File: src/rtl/ifstage_fetch.sv
// rtl/ifstage_fetch.sv - instruction fetch stage: PC register, imem request/ack handshake, fetch timeout
//
// Holds the program counter and fetches one instruction per PC.
// After reset the stage issues its first request.
// It then waits for Imem_Ack, with a bounded timeout.
// It then presents the word on Instr with Instr_Valid set.
// It stays there until the decode stage asks for the next PC through PC_LdEn.
//
// Parameters
//   RESET_PC     PC value loaded on reset
//   TIMEOUT      cycles waited for Imem_Ack before Fetch_Err (2..255)
// Ports
//   Clk          clock, rising edge
//   Reset        asynchronous active-high reset
//   PC_Immed     branch offset (pre sign-extended, pre shifted by 2)
//   PC_sel       0: PC+4, 1: PC+4+PC_Immed
//   PC_LdEn      advance PC and start the next fetch (honoured only once a fetch is complete)
//   Imem_Ack     instruction memory data valid
//   Imem_Data    instruction word, valid with Imem_Ack
//   Imem_Req     registered fetch request
//   Imem_Addr    fetch address, always equal to PC
//   PC           current program counter
//   Instr        registered instruction word
//   Instr_Valid  Instr holds the word fetched from the current PC
//   Fetch_Err    sticky fetch-timeout flag
module ifstage_fetch #(
    parameter logic [31:0] RESET_PC = 32'h0000_0000,
    parameter int          TIMEOUT  = 16
) (
    input  logic        Clk,
    input  logic        Reset,
    input  logic [31:0] PC_Immed,
    input  logic        PC_sel,
    input  logic        PC_LdEn,
    input  logic        Imem_Ack,
    input  logic [31:0] Imem_Data,
    output logic        Imem_Req,
    output logic [31:0] Imem_Addr,
    output logic [31:0] PC,
    output logic [31:0] Instr,
    output logic        Instr_Valid,
    output logic        Fetch_Err
);

    localparam logic [1:0] S_START = 2'd0;
    localparam logic [1:0] S_REQ   = 2'd1;
    localparam logic [1:0] S_DONE  = 2'd2;
    localparam logic [1:0] S_ERR   = 2'd3;

    // The last wait count at which a missing Ack is still tolerated.
    localparam logic [7:0] WAIT_LAST = 8'(TIMEOUT - 1);

    logic [1:0]  state;
    logic [7:0]  wait_cnt;
    logic [31:0] pc_offset;
    logic [31:0] pc_next;

    // Modulo-2^32 sum. The low two bits are masked so that a malformed offset cannot misalign the PC.
    assign pc_offset = PC_sel ? PC_Immed : 32'd0;
    assign pc_next   = (PC + 32'd4 + pc_offset) & 32'hFFFF_FFFC;
    assign Imem_Addr = PC;

    always_ff @(posedge Clk or posedge Reset) begin
        if (Reset) begin
            state       <= S_START;
            PC          <= RESET_PC & 32'hFFFF_FFFC;
            Instr       <= 32'd0;
            Instr_Valid <= 1'b0;
            Imem_Req    <= 1'b0;
            Fetch_Err   <= 1'b0;
            wait_cnt    <= 8'd0;
        end else begin
            case (state)
                S_START: begin
                    state    <= S_REQ;
                    Imem_Req <= 1'b1;
                    wait_cnt <= 8'd0;
                end
                S_REQ: begin
                    // Ack is honoured even on the first request cycle, so zero-wait memory completes in one cycle.
                    if (Imem_Ack) begin
                        Instr       <= Imem_Data;
                        Instr_Valid <= 1'b1;
                        Imem_Req    <= 1'b0;
                        state       <= S_DONE;
                    end else if (wait_cnt == WAIT_LAST) begin
                        Fetch_Err <= 1'b1;
                        Imem_Req  <= 1'b0;
                        state     <= S_ERR;
                    end else begin
                        wait_cnt <= wait_cnt + 8'd1;
                    end
                end
                S_DONE: begin
                    // Instr keeps the old word while the new fetch is in flight; only Valid drops.
                    if (PC_LdEn) begin
                        PC          <= pc_next;
                        Instr_Valid <= 1'b0;
                        Imem_Req    <= 1'b1;
                        wait_cnt    <= 8'd0;
                        state       <= S_REQ;
                    end
                end
                default: begin
                    // S_ERR holds everything until reset.
                end
            endcase
        end
    end

endmodule

File: config.mk
export PLATFORM = ihp-sg13g2
export DESIGN_NAME = ifstage_fetch
export DESIGN_NICKNAME = d
export VERILOG_FILES = /design/src/rtl/ifstage_fetch.sv
export SDC_FILE = /design/constraint.sdc
export NUM_CORES = 1
export LEC_CHECK = 0
export BUFFER_PORTS_ARGS = -buffer_cell sg13g2_buf_2
export CORE_MARGIN = 20
export CORE_UTILIZATION = 55
export DETAILED_ROUTE_END_ITERATION = 10
export PLACE_DENSITY = 0.76
export SLEW_MARGIN = 0
export SYNTH_ARGS = -nofsm -noshare
export SYNTH_HDL_FRONTEND = slang
export SYNTH_SLANG_ARGS = --single-unit
export TNS_END_PERCENT = 50
File: constraint.sdc
create_clock -name Clk -period 2.13 [get_ports Clk]
set_input_delay 0.1065 -clock Clk [delete_from_list [all_inputs] [get_ports Clk]]
set_output_delay 0.1065 -clock Clk [all_outputs]
set_load 0.01 [all_outputs]
Word level (Yosys, flattened, before mapping)
Cells that the tools add are included.
{"block": "classes", "reduce_logical": 9, "bitwise": 1, "eq_ne": 8, "add_sub_neg": 3, "n_mux": 16}
{"operator": "$add 32x3->32 const B", "count": 1}
{"operator": "$add 32x32->32", "count": 1}
{"operator": "$mux 32", "count": 1}
{"operator": "$mux 8", "count": 3}
{"operator": "$pmux 8 s3", "count": 1}
{"operator": "$reduce_and 3->1", "count": 3}
{"operator": "$add 8x1->8 const B", "count": 1}
{"operator": "$eq 8x4->1 const B", "count": 1}
{"operator": "$ne 2x2->1 const B", "count": 4}
{"operator": "$mux 2", "count": 3}
{"operator": "$pmux 2 s3", "count": 1}
{"operator": "$mux 1", "count": 5}
{"operator": "$reduce_and 2->1", "count": 2}
{"operator": "$reduce_and 4->1", "count": 1}
{"operator": "$ne 3x3->1 const B", "count": 1}
{"operator": "$pmux 1 s3", "count": 1}
{"operator": "$reduce_bool 3->1", "count": 1}
{"operator": "$eq 2x1->1 const B", "count": 1}
{"operator": "$eq 2x2->1 const B", "count": 1}
{"operator": "$logic_not 2->1", "count": 1}
{"operator": "$pmux 1 s2", "count": 1}
{"operator": "$reduce_bool 2->1", "count": 1}
{"operator": "$not 1->1", "count": 1}
{"block": "totals", "register_bits": 75, "word_cells": 44, "out_inout_bits": 99}

Longest topological paths before layout
Gate-level depths: netlist of the first run.
{"block": "logic_depth", "word_depth": 4, "ltp_mapped": 15}

Worst setup path after synthesis of the first run
Ideal clock, no wire load.
{"block": "synth_timing", "path_type": "reg2reg", "startpoint": "register PC[16] (netlist: Imem_Addr[16])", "endpoint": "register PC[30] (netlist: Imem_Addr[30])", "setup_time_ps": 122, "required_ps": 2008, "path_buffers": 2, "path_slack_ps": 338, "path_stages_with_launch": 15, "t_arrival_ps": 1669, "cell_sequence": "dfrbpq_1 buf_4 and2_1 buf_2 xnor2_1 a21oi_1 o21ai_1 a221oi_1 nand3_1 o21ai_1 a21oi_2 a221oi_1 xnor2_1 nand2_2 xnor2_1"}
{"block": "synth_via", "elab_chain_cells": 2}
{"item": "start, declared", "line": "39", "text": "output logic [31:0] PC,"}
{"item": "start signal, assigned", "line": "66", "text": "PC <= RESET_PC & 32'hFFFF_FFFC;"}
{"item": "start signal, assigned", "line": "97", "text": "PC <= pc_next;"}
{"item": "$add 32x3->32", "line": "60", "text": "assign pc_next = (PC + 32'd4 + pc_offset) & 32'hFFFF_FFFC;"}
{"item": "$add 32x32->32", "line": "60"}
No other way between the ends.
A chain may end at the register's enable or synchronous reset.

Final worst setup path of the first run
{"block": "layout_timing", "startpoint": "register PC[22] (netlist: Imem_Addr[22])", "endpoint": "register PC[30] (netlist: Imem_Addr[30])"}
The elaborated chain is that of the path after synthesis.

==> results of run 1 <==
## cell type report
| type | count | area (µm²) |
|---|---|---|
| multi-input cells | 729 | 7620 |
| tie cells | 4 | 29.0 |
| fillers | 1176 | 7410 |
| clock inverters | 5 | 27.2 |
| clock buffers | 17 | 749 |
| repair buffers | 293 | 2640 |
| inverters | 38 | 210 |
| flip-flops and latches | 75 | 3680 |
## sequential cells by signal (all words and copies together) (netlist names)
register,flops
Instr,32
Imem_Addr,30
wait_cnt,8
state,2
Fetch_Err,1
Imem_Req,1
Instr_Valid,1
## Yosys cell counts
cell type / count / area share
and2_1: 31 / 0.022
buf_1: 60 / 0.034
nand3_1: 40 / 0.028
a221oi_1: 12 / 0.014
nand2b_1: 21 / 0.015
nor3_1: 23 / 0.016
a22oi_1: 21 / 0.018
nand4_1: 11 / 0.0094
or2_1: 11 / 0.0078
or2_2: 1 / 0.00085
nor4_2: 1 / 0.0017
inv_2: 2 / 0.0011
o21ai_1: 96 / 0.068
a21oi_1: 58 / 0.041
nor4_1: 11 / 0.0094
a21oi_2: 4 / 0.0046
a21o_2: 1 / 0.0011
nand2_1: 105 / 0.060
xnor2_1: 63 / 0.072
buf_8: 11 / 0.020
or3_1: 4 / 0.0040
buf_2: 25 / 0.018
nor2b_2: 1 / 0.0010
nand2_2: 7 / 0.0060
nor2b_1: 23 / 0.016
nand3b_1: 9 / 0.0090
xor2_1: 25 / 0.028
a21o_1: 16 / 0.016
inv_1: 36 / 0.015
buf_4: 22 / 0.025
nand2b_2: 1 / 0.0011
dfrbpq_1: 75 / 0.29
tielo: 1 / 0.00057
or4_1: 4 / 0.0046
mux2_1: 45 / 0.064
and4_1: 4 / 0.0046
and3_1: 14 / 0.014
nor2_1: 64 / 0.036
nor3_2: 2 / 0.0026
## critical path, stage by stage (launching register included)
cell	delay [ns]
dfrbpq_1	0.24
inv_2	0.08
nor4_1	0.17
a22oi_1	0.13
and2_1	0.10
a221oi_1	0.22
nand3_1	0.13
o21ai_1	0.19
a21oi_2	0.13
a221oi_1	0.18
xnor2_1	0.13
nand2_2	0.07
xnor2_1	0.10
## power by group through the flow
stage               Clock, mW  Sequential, mW  Combinational, mW
floorplan                   0            3.08               2.28
global placement            0            3.07               3.20
detailed placement          0            3.09               3.23
CTS                      1.63            3.09               3.29
global route             1.70            3.16               3.64
finish                   1.62            3.10               3.30
## metal layers
layer   up-vias  global-route usage  routed length [µm]
Metal4        0            0.000609                 644
Metal2     3171               0.251               14800
Metal1     3679                   -                   -
Metal5        -                   0                   0
Metal3      126               0.166               13400
## worst max-delay path by stage
stage	startpoint	endpoint	slack, ns	cells after the start
5_1_grt	Imem_Addr[2]	Imem_Addr[27]	-0.03	12
4_1_cts	Imem_Addr[2]	Imem_Addr[26]	0.09	13
3_3_place_gp	Imem_Addr[2]	Imem_Addr[26]	0.15	13
3_5_place_dp	PC_sel	Imem_Addr[30]	0.12	13
6_report	Imem_Addr[22]	Imem_Addr[30]	0.15	12
2_1_floorplan	Imem_Addr[16]	Imem_Addr[30]	0.34	14
## cells by family (layout without fill, tap and decap cells)
group                  count (synthesis)  after routing  share of synthesized area
AND/OR/NAND/NOR                      388            388                      0.270
AO/OA/AOI/OAI                        208            208                      0.163
buffers and inverters                156            353                      0.114
XOR/XNOR                              88             88                      0.100
flip-flops                            75             75                      0.288
multiplexers                          45             45                     0.0641
other                                  1              4                   0.000569
## metrics by stage
step | setup WS (ns) | utilization | hold slack (ns) | instance area, µm²
2_1_floorplan | 0.338 | - | 0.188 | 12800
3_3_place_gp | 0.155 | 0.619 | 0.271 | 13800
3_5_place_dp | 0.122 | 0.619 | 0.272 | 13800
4_1_cts | 0.0944 | 0.666 | 0.000225 | 14900
5_1_grt | -0.0323 | 0.668 | 0.00377 | 14900
6_report | 0.151 | 0.668 | 0.0211 | 14900
## repair_timing
item	4_1_cts	5_1_grt
setup endpoints to repair	0	5
setup buffers	0	1
hold buffers	16	3
hold endpoints to repair	16	3
gates resized for setup	0	1
==> impl_metrics.ini, run 1 <==
[run]
maxCapViolations = 0

[sta]
drv_slew = 0
max_freq_ghz = 0.505
slew_headroom = 0.875
hold_viol = 0
period_needed_ns = 1.98
worstMarginPinSlew_ns = 0.314
tns_ns = 0
drv_fanout = 1
min_period_over_period = 0.929
finalSetupViolations = 0
rsz0062_at_grt = true
finalClockSkew_ns = 0.00782

[clock_tree]
cts_max_path_buffers = 2
htreeDepth = 4
cts_tree = built
cts_num_sinks = 75
cts-buffers-inserted = 17
insertion_delay_ns = 0.29
clkTransAtPathRegs_ns = 0.03
root_buffer = buf_8

[pwr]
p_int_mw = 5.37
p_leak_nw = 557
p_sw_mw = 2.66
peakVddDrop_mv = 7.68
total_power_mw = 8.03
p_seq_frac = 0.386
p_comb_frac = 0.411
p_clk_frac = 0.202
swShare = 0.331
pwr_density_cell_nw_per_um2 = 537

[min_path]
hold_path_depth = 2
min_to = Instr[20]
hold_class = in -> reg
min_from = Imem_Data[20]

[floorplan]
die_y_um = 192
initial_core_util = 0.570
num_rows = 39
io_pins = 168
die-area_um2 = 37000
die_x_um = 192
core_area_um2 = 22400
taps = 0

[finish]
mostFrequentLayoutCells = 170 x buf_2, 105 x nand2_1, 102 x buf_1
nNetsFinal = 1227
layout_commonest_cell = buf_2
drive_gt1_frac = 0.181
diodes = 0
syn_to_final_growth_pct = 17.3
finalNonFillerCells = 1161

[critical_path]
crit_fanout = 5
critPathArrivalTime_ns = 2.15
r2r-end = Imem_Addr[30]
reg2reg_from = Imem_Addr[22]
worstRegToRegCells = 12
critPathCaptureType = register
cp.required_ns = 2.30
critPathLaunchType = register
reg2reg_slack_ns = 0.15
critical_path_class = reg -> reg

[synthesis]
synth_cell_types = 39
synth_warnings = 1
synth_seq_area_share = 0.288
ys_ff_latch = 75
syn_area_per_cell_um2 = 13.3
syn_area_um2 = 12700
synthCells = 961

[drt]
dr.first_iter.drc_count = 327
vias = 6976
wl_mm = 28.8
drcViolationCount = 0
viasPerCell = 6.01
drt.antenna.violating_nets = 0
dr.pass1.iters = 5
wl_per_cell_um = 24.8

[grt]
antenna_found_initial = 0
grt_pass1_wl_mm = 44.4
grtUsageTotal = 0.102
grt_max_degree = 17
overflow = 0
grt_pass1_vias = 7034

[placed_design]
numPortBuffers = 161
gp_congestion = 0.528
dp_cells = 1119
hpwl_mm = 21.5

[run_status]
status = finished, violations left
violations = fanout limit
Power figures use the tool's default switching activity.
==> run 2: changes to the inputs <==
--- a/config.mk
+++ b/config.mk
@@ -10,6 +10,7 @@
 export CORE_UTILIZATION = 55
 export DETAILED_ROUTE_END_ITERATION = 10
 export PLACE_DENSITY = 0.76
+export SETUP_SLACK_MARGIN = 0.2
 export SLEW_MARGIN = 0
 export SYNTH_ARGS = -nofsm -noshare
 export SYNTH_HDL_FRONTEND = slang
==> run 2 against run 1 <==
Against the previous run:
- count of clock-buffer cells in the layout stayed put
- via count grew 2.7%
- worst setup slack worse by 0.071 ns
- register-to-register slack worse by 0.07 ns
- final area grew 2.5%
- the run still ends with fanout limit unresolved
- clock power about the same
- cell count rose by 3.4%
- first-iteration DRC count up 18%
- sequential power is essentially flat
- core utilization is 1.7 points higher
- non-clock buffer count increased by 39
- critical path depth increased by 9
==> impl_metrics.ini, run 2 (synthesis results as in run 1) <==
[run_status]
status = finished, violations left
violations = fanout limit

[finish]
finalNonFillerCells = 1200
mostFrequentLayoutCells = 176 x buf_2, 134 x buf_1, 104 x nand2_1
multi_input_area_um2 = 7660
largest_register_ffs = 32
fin_util = 0.685
register_area_um2 = 3690
largest-register = Instr
nNetsFinal = 1266
layout_commonest_cell = buf_2
drive_gt1_frac = 0.196
fillers = 1149
diodes = 0
syn_to_final_growth_pct = 20.2

[placed_design]
gp_congestion = 0.528
hpwl_mm = 21.5
dp_cells = 1119
numPortBuffers = 161

[drt]
viasPerCell = 5.97
wl_mm = 29.3
dr.pass1.iters = 5
vias = 7166
drt.antenna.violating_nets = 0
dr.first_iter.drc_count = 386
drcViolationCount = 0
wl_per_cell_um = 24.4

[critical_path]
critical_path_class = reg -> reg
cp.required_ns = 2.29
critPathLaunchType = register
crit_fanout = 6
critPathCaptureType = register
critPathArrivalTime_ns = 2.21
crit_chain = nand2_2 > xnor2_1 > buf_1 > buf_1 > buf_1 > buf_1 > buf_1 > buf_1 > buf_1 > buf_1 > buf_1 > buf_1 > buf_1 > buf_1 > buf_1 > buf_1 > buf_1 > nand2_1 > xor2_1 > nor2_1 > xnor2_1
critPathBufInv = 15
cpMaxStageDelayCell = dfrbpq_2
path_delay_family = buffers and inverters
cpPeakStageDelay_ns = 0.21
crit_top_cell = buf_1

[clock_tree]
root_buffer = buf_8
cts_tree = built
clkTransAtPathRegs_ns = 0.03
cts_num_sinks = 75
htreeDepth = 4
cts_max_path_buffers = 2
cts-buffers-inserted = 17
insertion_delay_ns = 0.30

[floorplan]
taps = 0
num_rows = 39
die_x_um = 192
core_area_um2 = 22400
initial_core_util = 0.570
die_y_um = 192
die-area_um2 = 37000
io_pins = 168

[sta]
rsz0062_at_grt = true
min_period_over_period = 0.962
drv_fanout = 1
finalClockSkew_ns = 0.0148
worstMarginPinSlew_ns = 0.322
drv_slew = 0
finalSetupViolations = 0
period_needed_ns = 2.05
slew_headroom = 0.872
max_freq_ghz = 0.488
hold_viol = 0

[pwr]
p_leak_nw = 539
peakVddDrop_mv = 8.58
pwr_density_cell_nw_per_um2 = 534
total_power_mw = 8.18

[grt]
grt_max_degree = 17
antenna_found_initial = 0
overflow = 0
grt_pass1_wl_mm = 44.2
grtUsageTotal = 0.101
grt_pass1_vias = 7033

[run]
maxCapViolations = 0

[min_path]
hold_class = in -> reg
## run 2: worst paths after layout
check	startpoint	endpoint	slack (ns)	cells past startpoint
min	Imem_Data[5]	Instr[5]	0.02	2
max	Imem_Addr[13]	Imem_Addr[14]	0.08	21
max in group asynchronous	Reset	Imem_Addr[12]	1.40	5
min in group asynchronous	Reset	Instr[7]	0.14	2
min reg2reg	Imem_Addr[28]	Imem_Addr[28]	0.28	1
max reg2reg	Imem_Addr[13]	Imem_Addr[14]	0.08	21
## run 2: layout make-up
cell class | instances | area share
inverters | 38 | 0.0137
repair buffers | 332 | 0.192
clock buffers | 17 | 0.0489
flip-flops and latches | 75 | 0.241
tie cells | 4 | 0.00190
clock inverters | 5 | 0.00178
multi-input cells | 729 | 0.500
## run 2: timing repair
item                       4_1_cts  5_1_grt
cloned                           0        0
hold endpoints to repair        16        4
setup endpoints to repair        6       15
gates resized for setup          0       26
pin swaps                        7       34
hold buffers                    16        4
setup buffers                    6       33
## run 2: metrics by stage
step / area, µm² / TNS, ns / hold WS (ns) / setup slack, ns
after global placement: 13800 / 0 / 0.271 / 0.155
after detailed placement: 13800 / 0 / 0.272 / 0.122
after CTS: 14900 / 0 / 0.000225 / 0.195
final: 15300 / 0 / 0.0161 / 0.0800
after global routing: 15300 / -0.0949 / 0.00296 / -0.0949
after floorplan: 12800 / 0 / 0.188 / 0.338
## run 2: metal layers
layer / share of wire / track usage / wire length [µm]
Metal2: 0.51 / 0.249 / 14800
Metal3: 0.46 / 0.165 / 13500
Metal4: 0.032 / 0 / 944
Metal5: 0.000034 / 0 / 1
## run 2: power by group
group	switching [mW]	internal [mW]	total [mW]
clock	0.502	1.13	1.63
sequential	0.372	2.75	3.12
combinational	1.84	1.58	3.43
==> run 3: changes to the inputs <==
--- a/config.mk
+++ b/config.mk
@@ -9,10 +9,11 @@
 export CORE_MARGIN = 20
 export CORE_UTILIZATION = 55
 export DETAILED_ROUTE_END_ITERATION = 10
+export HOLD_SLACK_MARGIN = 0.12
 export PLACE_DENSITY = 0.76
+export REMOVE_ABC_BUFFERS = 1
 export SETUP_SLACK_MARGIN = 0.2
 export SLEW_MARGIN = 0
 export SYNTH_ARGS = -nofsm -noshare
 export SYNTH_HDL_FRONTEND = slang
 export SYNTH_SLANG_ARGS = --single-unit
-export TNS_END_PERCENT = 50
==> run 3 against run 2 <==
Against the previous run:
- routed wire length up 17%
- clock power about the same
- the flow still finishes with violations (fanout limit)
- cell count grew 5.4%
- sequential power barely moved
- worst setup slack worse by 0.032 ns
- first-iteration DRC count grew 60%
- largest power group unchanged
- highest routed layer unchanged
- clock skew down 0.0096 ns
- via count rose by 11%
==> impl_metrics.ini, run 3 (synthesis results as in run 1) <==
[floorplan]
num_rows = 39
io_pins = 168
initial_core_util = 0.570
die-area_um2 = 37000
taps = 0
die_y_um = 192
die_x_um = 192
core_area_um2 = 22400

[drt]
drt.antenna.violating_nets = 0
viasPerCell = 6.27
dr.pass1.iters = 5
dr.first_iter.drc_count = 616
drcViolationCount = 0
wl_per_cell_um = 27.1
wl_mm = 34.2
vias = 7935

[finish]
nNetsFinal = 1331
mostFrequentLayoutCells = 188 x buf_2, 166 x buf_1, 97 x nand2_1
diodes = 0
syn_to_final_growth_pct = 26.7
layout_commonest_cell = buf_2
largest-register = Instr
largest_register_ffs = 32
drive_gt1_frac = 0.222
fin_util = 0.722

[grt]
grt_max_degree = 17
grt_pass1_vias = 7447
overflow = 0
grt_pass1_wl_mm = 50.4
grtUsageTotal = 0.118
antenna_found_initial = 0

[critical_path]
critPathArrivalTime_ns = 2.24
critical_path_class = reg -> reg
worstRegToRegCells = 22
r2r-end = Imem_Addr[16]
cp-endpoint = Imem_Addr[16]
critPathCaptureType = register
startpoint = Imem_Addr[13]
reg2reg_slack_ns = 0.05
critPathLaunchType = register
reg2reg_from = Imem_Addr[13]
cp.required_ns = 2.29
crit_fanout = 5

[sta]
min_period_over_period = 0.978
max_freq_ghz = 0.480
finalSetupViolations = 0
hold_viol = 0
rsz0062_at_grt = true
period_needed_ns = 2.08
drv_slew = 0
worstMarginPinSlew_ns = 0.354
slew_headroom = 0.859
finalClockSkew_ns = 0.00519
drv_fanout = 1

[clock_tree]
cts-buffers-inserted = 17
root_buffer = buf_8
cts_max_path_buffers = 2
htreeDepth = 4
clkTransAtPathRegs_ns = 0.03
cts_tree = built
insertion_delay_ns = 0.29
cts_num_sinks = 75

[placed_design]
gp_congestion = 0.559
hpwl_mm = 22.5
numPortBuffers = 161

[min_path]
hold_class = in -> reg

[pwr]
pwr_density_cell_nw_per_um2 = 534
peakVddDrop_mv = 8.68
total_power_mw = 8.62
p_leak_nw = 505

[run_status]
violations = fanout limit
status = finished, violations left

[run]
maxCapViolations = 0
run 3: cell count changes in the layout (fill, tap and decap cells not counted), moves of 5 or more:
cell,previous run,this run
a21oi_1,55,50
a21oi_2,7,12
buf_1,134,166
buf_2,176,188
dlygate4sd3_1,20,36
nand2_1,104,97
nand2_2,8,15
nor2_1,64,58
nor2_2,0,6
run 3: through the flow:
stage / hold WS (ns) / setup TNS, ns / instances / setup slack, ns / area (µm²)
after floorplan: 0.188 / 0 / 846 / 0.262 / 11500
after global placement: 0.272 / 0 / 1123 / 0.149 / 13900
after detailed placement: 0.282 / -1.55 / 1125 / -0.232 / 13900
after CTS: 0.142 / 0 / 1228 / 0.202 / 15700
after global routing: 0.203 / -0.0956 / 1265 / -0.0568 / 16100
final: 0.204 / 0 / 1265 / 0.0477 / 16100
run 3: worst max-delay path, cell delays in order, from the launching register on:
cell	delay, ns
dfrbpq_2	0.22
nand2_2	0.07
xnor2_1	0.15
buf_1	0.13
nand2_1	0.05
o21ai_1	0.07
buf_1	0.11
buf_1	0.06
buf_1	0.06
buf_1	0.06
buf_1	0.07
buf_2	0.08
buf_1	0.08
buf_2	0.08
buf_2	0.07
buf_2	0.07
buf_1	0.08
buf_2	0.09
nand2_2	0.05
nand2_2	0.05
a21oi_2	0.07
xnor2_1	0.10
o21ai_1	0.09
run 3: layer usage:
layer,vias to the layer above,global-route usage,routed length (µm)
Metal5,-,0,56
Metal4,10,0.00573,2310
Metal2,3652,0.309,17500
Metal1,3880,-,-
Metal3,393,0.174,14300
run 3: worst min path at each step:
stage                     start      endpoint  slack (ns)  depth (start not counted)
floorplan              Imem_Ack      state[0]        0.19                          1
global placement      Fetch_Err     Fetch_Err        0.27                          1
detailed placement     state[0]      Imem_Req        0.28                          1
CTS                 PC_Immed[4]  Imem_Addr[4]        0.14                          5
global route        PC_Immed[4]  Imem_Addr[4]        0.20                          5
finish              PC_Immed[6]  Imem_Addr[6]        0.20                          5
run 3: layout make-up:
cell class	count	area (µm²)
Multi-Input combinational cell	729	7780
Clock buffer	17	749
Fill cell	1075	6210
Clock inverter	5	27.2
Inverter	38	218
Tie cell	4	29.0
Timing Repair Buffer	397	3650
Sequential cell	75	3690
run 3: timing repair:
item,4_1_cts,5_1_grt
resized for setup,23,52
setup buffers,46,37
pin swaps,30,56
setup endpoints to repair,8,14
hold buffers,36,0
endpoints found under the hold margin,37,0
run 3: report_power, final:
| part | switching (mW) | internal, mW |
|---|---|---|
| sequential | 0.388 | 2.75 |
| combinational | 2.05 | 1.78 |
| clock | 0.517 | 1.13 |
